Note: the PDK is modified. The flow below ran on IHP SG13G2 with a modified .lib file, in which the cells' delays, pin capacitances and power were randomly rescaled. The results are therefore not those of the original IHP SG13G2. The other PDK files (.lef, .gds, wire RC) are unchanged.

$ cat src/rtl/ex_operand_stage.sv
// ex_operand_stage: execute-stage operand select and ID/EX register.
// Ports: clk/rst, stall/flush, stage-2 IR2/A2/B2, Z4/Z5 forward sources,
// forward enables/selects, stage-3 IR3/A3/B3/SD3/valid3, perf counters.
module ex_operand_stage #(
    parameter int W  = 32,
    parameter int CW = 16
) (
    input  logic          clk,
    input  logic          rst,
    input  logic          stall,
    input  logic          flush,
    input  logic          valid2,
    input  logic [W-1:0]  IR2,
    input  logic [W-1:0]  A2,
    input  logic [W-1:0]  B2,
    input  logic [W-1:0]  Z4,
    input  logic [W-1:0]  Z5,
    input  logic          forward1_ex,
    input  logic          z4_z5_logical_1,
    input  logic          forward2_ex,
    input  logic          z4_z5_logical_2,
    input  logic          forward_sw_ex,
    input  logic          z4_z5_sw_ex,
    output logic [W-1:0]  IR3,
    output logic          valid3,
    output logic [W-1:0]  A3,
    output logic [W-1:0]  B3,
    output logic [W-1:0]  SD3,
    output logic [CW-1:0] fwd_cnt,
    output logic [CW-1:0] bubble_cnt
);

    localparam logic [4:0] OP_SW = 5'b01011;

    logic          is_sw;
    logic          fwd2_eff;
    logic          fwd_sw_eff;
    logic          any_fwd;
    logic          bubble;
    logic [W-1:0]  op_a;
    logic [W-1:0]  op_b;
    logic [W-1:0]  sd;

    // Stores route forwarded data only through sd; other ops only through opB.
    assign is_sw      = (IR2[31:27] == OP_SW);
    assign fwd2_eff   = forward2_ex & ~is_sw;
    assign fwd_sw_eff = forward_sw_ex & is_sw;
    assign any_fwd    = forward1_ex | fwd2_eff | fwd_sw_eff;

    assign op_a = forward1_ex ? (z4_z5_logical_1 ? Z5 : Z4) : A2;
    assign op_b = fwd2_eff    ? (z4_z5_logical_2 ? Z5 : Z4) : B2;
    assign sd   = fwd_sw_eff  ? (z4_z5_sw_ex     ? Z5 : Z4) : B2;

    // Flush beats stall; an empty slot only becomes a bubble when not stalled.
    assign bubble = flush | (~stall & ~valid2);

    always_ff @(posedge clk) begin
        if (rst) begin
            IR3        <= '0;
            valid3     <= 1'b0;
            A3         <= '0;
            B3         <= '0;
            SD3        <= '0;
            fwd_cnt    <= '0;
            bubble_cnt <= '0;
        end else if (bubble) begin
            IR3    <= '0;
            valid3 <= 1'b0;
            A3     <= '0;
            B3     <= '0;
            SD3    <= '0;
            if (bubble_cnt != '1)
                bubble_cnt <= bubble_cnt + 1'b1;
        end else if (!stall) begin
            IR3    <= IR2;
            valid3 <= 1'b1;
            A3     <= op_a;
            B3     <= op_b;
            SD3    <= sd;
            if (any_fwd && fwd_cnt != '1)
                fwd_cnt <= fwd_cnt + 1'b1;
        end
    end

endmodule
$ cat config.mk
export PLATFORM = ihp-sg13g2
export DESIGN_NAME = ex_operand_stage
export DESIGN_NICKNAME = d
export VERILOG_FILES = /design/src/rtl/ex_operand_stage.sv
export SDC_FILE = /design/constraint.sdc
export NUM_CORES = 1
export LEC_CHECK = 0
export BUFFER_PORTS_ARGS = -buffer_cell sg13g2_buf_2
export CAP_MARGIN = 5
export CORE_ASPECT_RATIO = 1.4
export CORE_MARGIN = 35
export CORE_UTILIZATION = 45
export DETAILED_ROUTE_END_ITERATION = 7
export LIB_FILES = /design/modified/sg13g2_stdcell_typ_1p20V_25C.lib
export PLACE_DENSITY = 0.72
export RECOVER_POWER = 100
export SETUP_SLACK_MARGIN = 0.5
export SLEW_MARGIN = 20
export SYNTH_ARGS = -nofsm -noshare
export SYNTH_HDL_FRONTEND = slang
export SYNTH_SLANG_ARGS = --single-unit
export TNS_END_PERCENT = 100
$ cat constraint.sdc
create_clock -name clk -period 2.7 [get_ports clk]
set_input_delay 0.135 -clock clk [delete_from_list [all_inputs] [get_ports clk]]
set_output_delay 0.135 -clock clk [all_outputs]
set_load 0.01 [all_outputs]
$ cat ihp-sg13g2_excerpts/config.mk
# Excerpt of ihp-sg13g2/config.mk
# A value set with ?= is a default, which the design's own settings replace.
export DONT_USE_CELLS += \
sg13g2_lgcp_1 \
sg13g2_sighold \
sg13g2_slgcp_1 \
sg13g2_dfrbp_2
export CORE_MARGIN ?= 17.5
export PLACE_DENSITY ?= 0.65
export MIN_ROUTING_LAYER    ?= Metal2
export MAX_ROUTING_LAYER    ?= Metal5
$ cat ihp-sg13g2_excerpts/tech.lef
# Excerpt of ihp-sg13g2/lef/sg13g2_tech.lef
LAYER Metal1
  TYPE ROUTING ;
  DIRECTION HORIZONTAL ;
  PITCH 0.42 ;
  WIDTH 0.16 ;
END Metal1
LAYER Metal2
  TYPE ROUTING ;
  DIRECTION VERTICAL ;
  PITCH 0.48 ;
  WIDTH 0.20 ;
END Metal2
LAYER Metal3
  TYPE ROUTING ;
  DIRECTION HORIZONTAL ;
  PITCH 0.42 ;
  WIDTH 0.20 ;
END Metal3
LAYER Metal4
  TYPE ROUTING ;
  DIRECTION VERTICAL ;
  PITCH 0.48 ;
  WIDTH 0.20 ;
END Metal4
LAYER Metal5
  TYPE ROUTING ;
  DIRECTION HORIZONTAL ;
  PITCH 0.42 ;
  WIDTH 0.20 ;
END Metal5
# Excerpt of ihp-sg13g2/lef/sg13g2_stdcell.lef
SITE CoreSite
  CLASS CORE ;
  SIZE 0.48 BY 3.78 ;
END CoreSite
$ cat ihp-sg13g2_excerpts/setRC.tcl
# Excerpt of ihp-sg13g2/setRC.tcl
# Resistance in kohm and capacitance in pF, per um of wire. Final timing uses extracted values instead.
set_layer_rc -layer Metal2 -resistance 2.53519E-03 -capacitance 1.69121E-04
set_layer_rc -layer Metal3 -resistance 1.54329E-03 -capacitance 1.82832E-04
set_layer_rc -layer Metal4 -resistance 6.31424E-04 -capacitance 1.66454E-04
set_layer_rc -layer Metal5 -resistance 6.84051E-04 -capacitance 8.57431E-05
set_wire_rc -signal -resistance 2.07259E-03 -capacitance 1.73072E-04
set_wire_rc -clock -resistance 2.48603E-03 -capacitance 1.44812E-04
$ cat ihp-sg13g2_excerpts/modified/cells.lib
/* modified .lib: these are not the original PDK's values */
/* An excerpt, not the whole library; the values are the modified ones that the flow read. It holds,
   for a selection of cell families, the type with the most instances after synthesis of run 1. Some
   cells of the worst setup path after layout of run 1 are included. Delay tables are given for some
   arcs of that path, cut to the rows and columns near its slews and loads. Where several tables fit
   an arc's edges, the slowest sets its delay; tables that set no delay on this path are left out.
   The other tables are samples, cut to their first index points. Other cells, attributes and tables
   are omitted. */
/* /design/modified/sg13g2_stdcell_typ_1p20V_25C.lib (modified) */
library (sg13g2_stdcell_typ_1p20V_25C) {
  delay_model : table_lookup;
  capacitive_load_unit (1,pf);
  leakage_power_unit : "1pW";
  time_unit : "1ns";
  voltage_unit : "1V";
  nom_voltage : 1.2;
  power_lut_template (POWER_7x7ds1) {
    variable_1 : input_transition_time;
    variable_2 : total_output_net_capacitance;
  }
  lu_table_template (TIMING_DELAY_7x7ds1) {
    variable_1 : input_net_transition;
    variable_2 : total_output_net_capacitance;
  }
  power_lut_template (passive_POWER_7x1ds1) {
    variable_1 : input_transition_time;
  }
  cell (sg13g2_a21oi_1) {
    area : 9.072;
    cell_leakage_power : 125.925;
    pin (Y) {
      direction : "output";
      function : "!((A1*A2)+B1)";
      internal_power () {
        related_pin : "B1";
        rise_power (POWER_7x7ds1) {
          index_1 ("0.0186, 0.0966, 0.174");
          index_2 ("0.001, 0.0234");
          values ( \
            "0.00255754, 0.00306783", \
            "0.00248975, 0.00278401", \
            "0.00266538, 0.00269671" \
          );
        }
      }
    }
    pin (A1) {
      direction : "input";
      capacitance : 0.00409893;
    }
    pin (A2) {
      direction : "input";
      capacitance : 0.00414731;
    }
    pin (B1) {
      direction : "input";
      capacitance : 0.00391447;
    }
  }
  cell (sg13g2_a221oi_1) {
    area : 14.5152;
    pin (Y) {
      direction : "output";
      function : "!((A1*A2)+(B1*B2)+C1)";
      timing () {
        related_pin : "A2";
        timing_sense : negative_unate;
        timing_type : combinational;
        when : "(A1 * B1 * !B2 * !C1)";
        cell_rise (TIMING_DELAY_7x7ds1) {
          index_1 ("0.0186, 0.0966");
          index_2 ("0.001, 0.0234");
          values ( \
            "0.118621, 0.318279", \
            "0.148888, 0.349803" \
          );
        }
      }
    }
    pin (A1) {
      direction : "input";
      capacitance : 0.00403451;
    }
    pin (A2) {
      direction : "input";
      capacitance : 0.00408336;
    }
    pin (B1) {
      direction : "input";
      capacitance : 0.00397736;
    }
    pin (B2) {
      direction : "input";
      capacitance : 0.004108;
    }
    pin (C1) {
      direction : "input";
      capacitance : 0.00388402;
    }
  }
  cell (sg13g2_and3_1) {
    area : 12.7008;
    cell_leakage_power : 321.19;
    pin (X) {
      direction : "output";
      function : "(A*B*C)";
    }
    pin (A) {
      direction : "input";
      capacitance : 0.00261179;
    }
    pin (B) {
      direction : "input";
      capacitance : 0.00258984;
    }
    pin (C) {
      direction : "input";
      capacitance : 0.00259815;
    }
  }
  cell (sg13g2_and4_1) {
    area : 14.5152;
    pin (X) {
      direction : "output";
      function : "(A*B*C*D)";
      timing () {
        related_pin : "B";
        timing_sense : positive_unate;
        timing_type : combinational;
        cell_rise (TIMING_DELAY_7x7ds1) {
          index_1 ("0.0186, 0.0966");
          index_2 ("0.001, 0.0234");
          values ( \
            "0.121204, 0.200257", \
            "0.149194, 0.228518" \
          );
        }
      }
    }
    pin (A) {
      direction : "input";
      capacitance : 0.00244086;
    }
    pin (B) {
      direction : "input";
      capacitance : 0.00257066;
    }
    pin (C) {
      direction : "input";
      capacitance : 0.00256593;
    }
    pin (D) {
      direction : "input";
      capacitance : 0.00257412;
    }
  }
  cell (sg13g2_buf_1) {
    area : 7.2576;
    cell_leakage_power : 120.246;
    pin (X) {
      direction : "output";
      function : "A";
      timing () {
        related_pin : "A";
        timing_sense : positive_unate;
        timing_type : combinational;
        cell_rise (TIMING_DELAY_7x7ds1) {
          index_1 ("0.0186, 0.0966");
          index_2 ("0.001, 0.0234");
          values ( \
            "0.0313116, 0.0726485", \
            "0.0522738, 0.0940136" \
          );
        }
      }
    }
    pin (A) {
      direction : "input";
      capacitance : 0.00298767;
    }
  }
  cell (sg13g2_dfrbpq_1) {
    area : 48.9888;
    cell_leakage_power : 658.566;
    pin (Q) {
      direction : "output";
      function : "IQ";
      timing () {
        related_pin : "CLK";
        timing_sense : non_unate;
        timing_type : rising_edge;
        cell_rise (TIMING_DELAY_7x7ds1) {
          index_1 ("0.0186, 0.0966, 0.174");
          index_2 ("0.001, 0.0234");
          values ( \
            "0.0859716, 0.121856", \
            "0.106636, 0.142836", \
            "0.120754, 0.156888" \
          );
        }
      }
    }
    pin (CLK) {
      direction : "input";
      capacitance : 0.00368367;
      internal_power () {
        rise_power (passive_POWER_7x1ds1) {
          index_1 ("0.0186, 0.0966, 0.174");
          values ( \
            "0.00950025, 0.00916803, 0.00919073" \
          );
        }
      }
    }
    pin (D) {
      direction : "input";
      capacitance : 0.00188809;
    }
    pin (RESET_B) {
      direction : "input";
      capacitance : 0.00676526;
    }
    ff (IQ,IQN) {
      clear : "RESET_B'";
      clocked_on : "CLK";
      next_state : "D";
    }
  }
  cell (sg13g2_inv_1) {
    area : 5.4432;
    cell_leakage_power : 102.695;
    pin (Y) {
      direction : "output";
      function : "!(A)";
      timing () {
        related_pin : "A";
        timing_sense : negative_unate;
        timing_type : combinational;
        cell_rise (TIMING_DELAY_7x7ds1) {
          index_1 ("0.0186, 0.0966, 0.174");
          index_2 ("0.001, 0.0234, 0.039");
          values ( \
            "0.0106936, 0.0441464, 0.0666312", \
            "0.0207134, 0.0662371, 0.0896178", \
            "0.0257188, 0.0837356, 0.109843" \
          );
        }
      }
    }
    pin (A) {
      direction : "input";
      capacitance : 0.00312552;
    }
  }
  cell (sg13g2_mux2_1) {
    area : 18.144;
    cell_leakage_power : 317.777;
    pin (X) {
      direction : "output";
      function : "(!S*A0)+(S*A1)";
      timing () {
        related_pin : "A0";
        timing_sense : positive_unate;
        timing_type : combinational;
        cell_rise (TIMING_DELAY_7x7ds1) {
          index_1 ("0.0186, 0.0966");
          index_2 ("0.001, 0.0234, 0.039");
          values ( \
            "0.0590995, 0.111927, 0.145133", \
            "0.0856657, 0.138743, 0.172021" \
          );
        }
      }
      internal_power () {
        related_pin : "S";
        rise_power (POWER_7x7ds1) {
          index_1 ("0.0186, 0.0966, 0.174");
          index_2 ("0.001, 0.0234, 0.039");
          values ( \
            "0.0084414, 0.00879535, 0.00882093", \
            "0.00835645, 0.00869246, 0.00874677", \
            "0.00832743, 0.0085976, 0.00865489" \
          );
        }
      }
    }
    pin (A0) {
      direction : "input";
      capacitance : 0.00297519;
    }
    pin (A1) {
      direction : "input";
      capacitance : 0.00308653;
    }
    pin (S) {
      direction : "input";
      capacitance : 0.00540383;
    }
  }
  cell (sg13g2_nand2_1) {
    area : 7.2576;
    cell_leakage_power : 146.242;
    pin (Y) {
      direction : "output";
      function : "!(A*B)";
    }
    pin (A) {
      direction : "input";
      capacitance : 0.00277049;
    }
    pin (B) {
      direction : "input";
      capacitance : 0.002859;
    }
  }
  cell (sg13g2_nand3_1) {
    area : 9.072;
    pin (Y) {
      direction : "output";
      function : "!(A*B*C)";
      timing () {
        related_pin : "C";
        timing_sense : negative_unate;
        timing_type : combinational;
        cell_fall (TIMING_DELAY_7x7ds1) {
          index_1 ("0.174, 0.3294, 0.6408, 1.263");
          index_2 ("0.001, 0.0234");
          values ( \
            "0.0579356, 0.145106", \
            "0.0714844, 0.171349", \
            "0.0891628, 0.214815", \
            "0.110848, 0.281706" \
          );
        }
      }
    }
    pin (A) {
      direction : "input";
      capacitance : 0.00276458;
    }
    pin (B) {
      direction : "input";
      capacitance : 0.00288911;
    }
    pin (C) {
      direction : "input";
      capacitance : 0.00286;
    }
  }
  cell (sg13g2_nor2_1) {
    area : 7.2576;
    cell_leakage_power : 101.167;
    pin (Y) {
      direction : "output";
      function : "!(A+B)";
    }
    pin (A) {
      direction : "input";
      capacitance : 0.0026758;
    }
    pin (B) {
      direction : "input";
      capacitance : 0.00256877;
    }
  }
  cell (sg13g2_nor3_1) {
    area : 9.072;
    pin (Y) {
      direction : "output";
      function : "!(A+B+C)";
      timing () {
        related_pin : "C";
        timing_sense : negative_unate;
        timing_type : combinational;
        cell_rise (TIMING_DELAY_7x7ds1) {
          index_1 ("0.0966, 0.174, 0.3294");
          index_2 ("0.0234, 0.039, 0.0648");
          values ( \
            "0.233962, 0.346425, 0.531892", \
            "0.258831, 0.371037, 0.556687", \
            "0.307878, 0.423701, 0.609473" \
          );
        }
      }
    }
    pin (A) {
      direction : "input";
      capacitance : 0.00264966;
    }
    pin (B) {
      direction : "input";
      capacitance : 0.00265959;
    }
    pin (C) {
      direction : "input";
      capacitance : 0.00255091;
    }
  }
  cell (sg13g2_o21ai_1) {
    area : 9.072;
    cell_leakage_power : 160.833;
    pin (Y) {
      direction : "output";
      function : "!((A1+A2)*B1)";
      timing () {
        related_pin : "B1";
        timing_sense : negative_unate;
        timing_type : combinational;
        when : "(!A1 * A2)";
        cell_fall (TIMING_DELAY_7x7ds1) {
          index_1 ("0.0186, 0.0966");
          index_2 ("0.001, 0.0234, 0.039, 0.0648");
          values ( \
            "0.0216781, 0.0890489, 0.134676, 0.210058", \
            "0.0364363, 0.117083, 0.163397, 0.238878" \
          );
        }
      }
    }
    pin (A1) {
      direction : "input";
      capacitance : 0.00330412;
    }
    pin (A2) {
      direction : "input";
      capacitance : 0.00327379;
    }
    pin (B1) {
      direction : "input";
      capacitance : 0.00314544;
    }
  }
  cell (sg13g2_or3_1) {
    area : 12.7008;
    cell_leakage_power : 135.335;
    pin (X) {
      direction : "output";
      function : "(A+B+C)";
      timing () {
        related_pin : "A";
        timing_sense : positive_unate;
        timing_type : combinational;
        cell_rise (TIMING_DELAY_7x7ds1) {
          index_1 ("0.0186, 0.0966");
          index_2 ("0.001, 0.0234, 0.039");
          values ( \
            "0.0438984, 0.089894, 0.119617", \
            "0.0717006, 0.117964, 0.14766" \
          );
        }
      }
    }
    pin (A) {
      direction : "input";
      capacitance : 0.00259423;
    }
    pin (B) {
      direction : "input";
      capacitance : 0.00252763;
    }
    pin (C) {
      direction : "input";
      capacitance : 0.00240308;
    }
  }
  cell (sg13g2_tiehi) {
    area : 7.2576;
    cell_leakage_power : 100.454;
    pin (L_HI) {
      direction : "output";
      function : "1";
    }
  }
  cell (sg13g2_xnor2_1) {
    area : 14.5152;
    cell_leakage_power : 198.662;
    pin (Y) {
      direction : "output";
      function : "!(A^B)";
      timing () {
        related_pin : "A";
        timing_sense : non_unate;
        timing_type : combinational;
        cell_rise (TIMING_DELAY_7x7ds1) {
          index_1 ("0.0186, 0.0966, 0.174");
          index_2 ("0.001, 0.0234, 0.039");
          values ( \
            "0.0299179, 0.102528, 0.151991", \
            "0.0450658, 0.120221, 0.169883", \
            "0.054476, 0.135502, 0.185594" \
          );
        }
      }
    }
    pin (A) {
      direction : "input";
      capacitance : 0.00573423;
    }
    pin (B) {
      direction : "input";
      capacitance : 0.00519008;
    }
  }
}
# results with the modified .lib
======== Cells and area after synthesis of run 1, for the excerpt's cell types ========
cells by type
  cell type         number  area (um^2)
  dfrbpq_1          161     7887.2
  nor2_1            150     1088.6
  a21oi_1           146     1324.5
  mux2_1            105     1905.1
  buf_1             84      609.6
  nand2_1           69      500.8
  nor3_1            46      417.3
  o21ai_1           44      399.2
  a221oi_1          34      493.5
  inv_1             13      70.8
  nand3_1           10      90.7
  xnor2_1           6       87.1
  and3_1            6       76.2
  and4_1            5       72.6
  or3_1             5       63.5
  tiehi             1       7.3
  other types (16)  181     1720.1
  all cells         1066    16814.0

======== Worst setup path after layout of run 1, arc by arc ========
Extracted parasitics: loads include the wires, and delays are computed at the effective capacitance, not at the whole load.
start of the path
  path kind ............................... reg2reg
  launch clock arrival .................... 0.2478 ns
arcs
  cell type  timing arc  edge in and out  input wire delay (ns)  slew at the input (ns)  output load (pF)  cell delay (ns)
  dfrbpq_1   CLK to Q    rise to rise     0.0000                 0.0188                  0.0202            0.1166
  and4_1     B to X      rise to rise     0.0002                 0.0491                  0.0074            0.1547
  o21ai_1    B1 to Y     rise to fall     0.0001                 0.0512                  0.0356            0.1363
  nor3_1     C to Y      fall to rise     0.0007                 0.1573                  0.0355            0.3404
  nand3_1    C to Y      rise to fall     0.0003                 0.3812                  0.0046            0.0913
  a221oi_1   A2 to Y     fall to rise     0.0000                 0.0548                  0.0041            0.1602
end of the path
  arrival time ............................ 1.2485 ns
  required time ........................... 2.8646 ns
  slack ................................... 1.6161 ns

# results with the modified .lib
==> results.cfg, run 1 <==
[power_and_ir_drop]
ir_drop_mv = 12.99
power_leakage_uw = 1.557
p_total_uw = 6720
power_density_nw_per_um2 = 301.7

[sta]
fmax_mhz = 922.6
finalCriticalPeriod_ns = 1.084
skew_ns = 0.005181
fin_crit_sh_pct = 40.15
drv_slew = 0
hold_viol = 0
setup_viol = 0
holdWs_ns = 0.05938
rsz0062_at_grt = false
relSlewSlack_pct = 83.98
drv_fanout = 1
tightest_slew_ns = 0.4017
final.setup.tns_ns = 0

[critical_path]
crit_chain = and4_1 -> o21ai_1 -> nor3_1 -> nand3_1 -> a221oi_1
critPathMaxStageDelay_ns = 0.34
path_max_fanout = 8
slowest_stage = nor3_1
reg2reg_slack_ns = 1.62
endpoint_kind = flip-flop
path_depth = 5
crit_buf_inv = 0
cp-startpoint = bubble_cnt[1]$_SDFFE_PP0P_
reg2reg_from = bubble_cnt[1]$_SDFFE_PP0P_
crit_type = reg -> reg
crit_required_ns = 2.86
r2r_cells = 5
startpoint_type = flip-flop
cp_top_family = simple AND/OR/NAND/NOR gates
cp.arrival_ns = 1.25
r2r_end = bubble_cnt[13]$_SDFFE_PP0P_

[synth]
yosys_warnings = 1
yosysSeqAreaShare_pct = 46.91
netlist_area_um2 = 16810
ys_types = 32
synthCells = 1066
ys_seq_elements = 161
synth_ff_type = dfrbpq_1
synth.avg_cell_area_um2 = 15.77

[place]
dp.final_hpwl_um = 42840
numPortBuffers = 331
gp_congestion = 0.5925
dpl.cell_count = 1577

[clock_tree]
cts.root.buffer_cell = buf_8
ctsHoldBuffers = 0
clock_latency_ns = 0.25
cts_resized = 0
cts.sinks = 161
clkTransAtPathRegs_ns = 0.02
h-tree-depth = 5
cts_setup_buffers = 0
clockBufferDepth = 3
cts_tree = built
numCtsBuffers = 49

[grt]
grt_pass1_wl_um = 71140
antenna_found_initial = 0
grt-ovfl-total = 0
grt_max_degree = 17
grt_pass1_vias = 9083
grt_usage_pct = 9.303

[detailed_routing]
avgViaCountPerCell = 5.525
highest_layer = Metal4
drt-initial-drc-count = 706
drt-total-wl_um = 50370
wl_metal2_um = 25940
wire_per_inst_um = 30.96
routed-wl-metal4_um = 1630
dr.pass1.iters = 4
postRouteAntennaNets = 0
route.vias.total = 8989
drc = 0
routed-wl-metal3_um = 22800

[floorplan]
ios = 332
die_w_um = 233.4
fp-row-count = 59
core_um2 = 36400
tap_cells = 0
dieArea_um2 = 69710
die_y_um = 298.7
start_util_pct = 46.20

[layout]
area_growth_pct = 32.49
final_cell_mix = 282 x buf_1, 166 x buf_2, 161 x dfrbpq_1, 161 x tiehi, 152 x nor2_1
fin_util_pct = 61.21
final_cells = 1627
drive_gt1_share_pct = 13.34
layout_commonest_cell = buf_1
diodes = 0
fin_nets = 1799

[outcome]
status = complete, but fails checks
violations = fanout limit

[hold_path]
min_delay_path_depth = 4
holdCritStartpoint = IR2[0]
min_to = IR3[0]$_SDFFE_PP0N_
hold_path_class = in -> reg

[flow_run]
cap_violations = 0
power breakdown:
part | total, uW | internal [uW] | switching, uW
sequential | 2870 | 2850 | 23.9
clock | 3260 | 2270 | 982
combinational | 592 | 275 | 316
synth_stat cells (2+ instances only):
cell type  number  share of area, %
mux2_1        105                11
or3_1           5              0.38
a221oi_1       34               2.9
nor4_1          5              0.32
nor2b_1       140               7.6
nand3b_1        2              0.15
buf_2          10              0.54
a21oi_1       146               7.9
nor2_1        150               6.5
buf_1          84               3.6
nor3_1         46               2.5
o21ai_1        44               2.4
and3_1          6              0.45
or2_1           2              0.11
nand2b_1        2              0.11
nor2_2          2              0.13
nand2_1        69               3.0
dfrbpq_1      161                47
xnor2_1         6              0.52
nand3_1        10              0.54
and2_1          4              0.22
nand4_1         7              0.45
and4_1          5              0.43
inv_1          13              0.42
through the flow:
stage / cell area (um2) / setup slack [ns]
after CTS: 22590 / 1.660
after global placement: 21080 / 1.436
after detailed placement: 21080 / 1.401
final: 22280 / 1.616
after global routing: 22280 / 1.509
after floorplan: 17980 / 1.820
cells by family (layout without fill, tap and decap cells):
logic type,after synthesis,count (layout),share of synthesized area (%)
mux,105,105,11.33
simple gates,460,460,23.20
compound gates,224,224,13.19
flops,161,161,46.91
xor+xnor,6,6,0.5180
other cells,1,161,0.04316
buf+inv,109,510,4.813
cell type report:
cell class / count / area, um2
Inverter: 13 / 70.76
Fill cell: 2057 / 14120
Tie cell: 161 / 1168
Timing Repair Buffer: 447 / 3544
Multi-Input combinational cell: 795 / 8094
Sequential cell: 161 / 7887
Clock buffer: 50 / 1513
layer usage:
layer / GRT usage (%) / vias up
Metal3: 15.02 / 162
Metal2: 22.66 / 4085
Metal4: 0.3060 / 0
Metal5: 0 / -
Metal1: - / 4742
worst max path at each step:
stage | end
after CTS | SD3[10]$_SDFFE_PP0N_
after global placement | SD3[8]$_SDFFE_PP0N_
after floorplan | fwd_cnt[8]$_SDFFE_PP0P_
final | bubble_cnt[13]$_SDFFE_PP0P_
after global routing | bubble_cnt[13]$_SDFFE_PP0P_
after detailed placement | SD3[10]$_SDFFE_PP0N_
worst min-delay path, cell delays in order:
cell	delay [ns]
buf_2	0.03
nor2b_1	0.05
a21oi_1	0.04
nor2_1	0.02
registers in the layout (all words and copies together) (netlist names):
name / flops
A3: 32
B3: 32
SD3: 32
valid3: 1
fwd_cnt: 16
bubble_cnt: 16
IR3: 32
Power figures use the tool's default switching activity.
==> inputs of run 2 (changes only) <==
--- a/config.mk
+++ b/config.mk
@@ -5,6 +5,7 @@
 export SDC_FILE = /design/constraint.sdc
 export NUM_CORES = 1
 export LEC_CHECK = 0
+export ABC_AREA = 1
 export BUFFER_PORTS_ARGS = -buffer_cell sg13g2_buf_2
 export CAP_MARGIN = 5
 export CORE_ASPECT_RATIO = 1.4
@@ -12,7 +13,7 @@
 export CORE_UTILIZATION = 45
 export DETAILED_ROUTE_END_ITERATION = 7
 export LIB_FILES = /design/modified/sg13g2_stdcell_typ_1p20V_25C.lib
-export PLACE_DENSITY = 0.72
+export PLACE_DENSITY = 0.71
 export RECOVER_POWER = 100
 export SETUP_SLACK_MARGIN = 0.5
 export SLEW_MARGIN = 20
==> constraint.sdc (replaced) <==
create_clock -name clk -period 1.05 [get_ports clk]
set_input_delay 0.0525 -clock clk [delete_from_list [all_inputs] [get_ports clk]]
set_output_delay 0.0525 -clock clk [all_outputs]
set_load 0.01 [all_outputs]
# results with the modified .lib
==> run 2 against run 1 <==
Compared with the run above: the flow still finishes with violations (fanout limit); critical endpoint is now bubble_cnt[0]$_SDFFE_PP0P_; clock power rose to 2.6 times the previous value; largest cell class is now sequential cells; synthesized area up 5.5%; register-to-register slack worse by 1.6 ns; critical path depth up 10; die area up 4.0%; non-clock buffer count up 143; worst hold slack worse by 0.011 ns; clock skew about the same; count of clock-buffer cells in the layout up 2.
==> results.cfg, run 2 <==
[clock_tree]
h-tree-depth = 5
cts_tree = built
cts.sinks = 161
clockBufferDepth = 3
numCtsBuffers = 49
clkTransAtPathRegs_ns = 0.02
clock_latency_ns = 0.25
cts.root.buffer_cell = buf_8

[critical_path]
startpoint_type = flip-flop
cp-startpoint = bubble_cnt[2]$_SDFFE_PP0P_
crit_end = bubble_cnt[0]$_SDFFE_PP0P_
r2r_cells = 15
reg2reg_from = bubble_cnt[2]$_SDFFE_PP0P_
endpoint_kind = flip-flop
crit_required_ns = 1.24
crit_type = reg -> reg
cp.arrival_ns = 1.18
r2r_end = bubble_cnt[0]$_SDFFE_PP0P_
reg2reg_slack_ns = 0.06
path_max_fanout = 8

[power_and_ir_drop]
power_density_nw_per_um2 = 715.6
ir_drop_mv = 12.89
power_leakage_uw = 1.529
p_total_uw = 18030

[synth]
synthCells = 1326
synth_xor_xnor_area_share_pct = 1.636
synth-simple-area-share_pct = 17.42
yosysMostFrequentCell = nand2_1
synth.avg_cell_area_um2 = 13.38
netlist_top_cells_count = 320 x nand2_1, 259 x inv_1, 166 x o21ai_1
muxShareOfSynthArea_pct = 6.545
ys_seq_elements = 161
yosysSeqAreaShare_pct = 44.46
synth_top_cell_area_share_pct = 44.46
synth_comb_area_leader = compound AO/OA/AOI/OAI gates
synth_area_leaders = dfrbpq_1 44%, nand2_1 13%, o21ai_1 8.5%, inv_1 7.9%, mux2_1 6.5%
ys_types = 23
synth_top_area_cell = dfrbpq_1
synth_compound_area_share_pct = 18.03
yosys_warnings = 1
synth_ff_type = dfrbpq_1
netlist_area_um2 = 17740

[sta]
hold_viol = 0
finalCriticalPeriod_ns = 0.9859
relSlewSlack_pct = 93.92
fin_crit_sh_pct = 93.90
tightest_slew_ns = 0.1523
fmax_mhz = 1014
holdWs_ns = 0.04846
drv_slew = 0
drv_fanout = 1
rsz0062_at_grt = true
setup_viol = 0
skew_ns = 0.005550

[detailed_routing]
routed-wl-metal3_um = 23440
wl_metal2_um = 28120
drt-initial-drc-count = 588
postRouteAntennaNets = 0
avgViaCountPerCell = 5.262
drt-total-wl_um = 54570
routed-wl-metal4_um = 3007
wire_per_inst_um = 26.78
dr.pass1.iters = 5
route.vias.total = 10723
drc = 0

[place]
gp_congestion = 0.5880
place_area_um2 = 22330
numPortBuffers = 331
dp.final_hpwl_um = 43880

[grt]
grt-ovfl-total = 0
antenna_found_initial = 0
grt_pass1_wl_um = 77590
grt_pass1_vias = 10361
grt_usage_pct = 9.559
grt_max_degree = 17

[floorplan]
fp-row-count = 61
dieArea_um2 = 72520
tap_cells = 0
die_w_um = 237.8
ios = 332
core_um2 = 38630
die_y_um = 304.9
start_util_pct = 45.93

[hold_path]
hold_path_class = in -> reg

[layout]
seqCellArea_um2 = 7898
diodes = 0
multi_input_area_um2 = 7807
drive_gt1_share_pct = 13.54
area_growth_pct = 42.00
final.fill_count = 2107
fin_util_pct = 65.22
layout_commonest_cell = buf_1
fin_nets = 2208
finalInstanceArea_um2 = 25190
final_cell_mix = 328 x buf_1, 306 x nand2_1, 258 x inv_1, 185 x buf_2, 166 x o21ai_1

[outcome]
violations = fanout limit
status = complete, but fails checks

[flow_run]
cap_violations = 0
-- run 2: changes by cell type after synthesis, moves of 11 or more --
cell / change
nand2_1: +251
xnor2_1: +11
nor2b_1: -139
a21o_1: +64
nor2_1: -147
nand3_1: +51
a21oi_1: -49
mux2_1: -41
a221oi_1: -34
inv_1: +246
nor3_1: -45
o21ai_1: +122
-- run 2: where the power goes --
group / internal (uW) / switching, uW / total [uW]
combinational: 1010 / 1080 / 2090
sequential: 7400 / 83.4 / 7480
clock: 5880 / 2580 / 8460
-- run 2: how the worst min path moves through the flow --
stage | end | from | depth (start not counted) | slack, ns
2_1_floorplan | bubble_cnt[2]$_SDFFE_PP0P_ | rst | 3 | 0.13
3_3_place_gp | IR3[10]$_SDFFE_PP0N_ | IR2[10] | 3 | 0.17
3_5_place_dp | IR3[11]$_SDFFE_PP0N_ | IR2[11] | 3 | 0.18
4_1_cts | IR3[29]$_SDFFE_PP0N_ | stall | 4 | 0.01
5_1_grt | SD3[21]$_SDFFE_PP0N_ | Z5[21] | 6 | 0.01
6_report | B3[24]$_SDFFE_PP0N_ | Z5[24] | 6 | 0.05
-- run 2: cells by family after synthesis --
group | count (synthesis)
AOI/OAI and AO/OA | 327
xor gates and xnor gates | 20
buffers and inverters | 350
DFF | 161
muxes | 64
other | 1
and+or+nand+nor | 403
-- run 2: timing repair --
action	CTS	global route
setup buffers	34	15
endpoints found under the setup margin	137	106
gates resized for setup	16	48
hold endpoints to repair	99	0
hold buffers	67	0
pin swaps	9	10
-- run 2: stage by stage --
step / TNS [ns] / cells / setup WS [ns]
5_1_grt: -0.03074 / 2038 / -0.01966
6_report: 0 / 2038 / 0.06409
3_5_place_dp: 0 / 1870 / 0.01777
2_1_floorplan: 0 / 1486 / 0.1064
4_1_cts: 0 / 2023 / 0.1535
3_3_place_gp: 0 / 1869 / 0.06070
-- run 2: worst max-delay path, stage by stage, from the launching register on --
cell	delay, ns
dfrbpq_2	0.10
nand3_1	0.07
nor2_2	0.06
nand3_1	0.07
nor2_2	0.06
nand3_1	0.06
nor2_1	0.09
nand3_1	0.08
inv_2	0.02
nand4_1	0.08
buf_1	0.06
nand2_2	0.04
buf_8	0.05
xnor2_1	0.04
nand2_1	0.03
inv_1	0.01
-- run 2: final cells by class --
class,count,area share (%)
inverter,260,5.632
timing repair buffer,590,21.33
multi-input combinational,814,30.99
clock buffer,52,6.064
sequential,161,31.35
tie,161,4.638
-- run 2: metal layers --
metal   vias to the layer above  share of wire, %  GRT usage (%)
Metal5                        -            0.0092              0
Metal4                        2               5.5         0.6192
Metal3                      350                43          14.87
Metal2                     4818                52          23.74
Metal1                     5553                 -              -
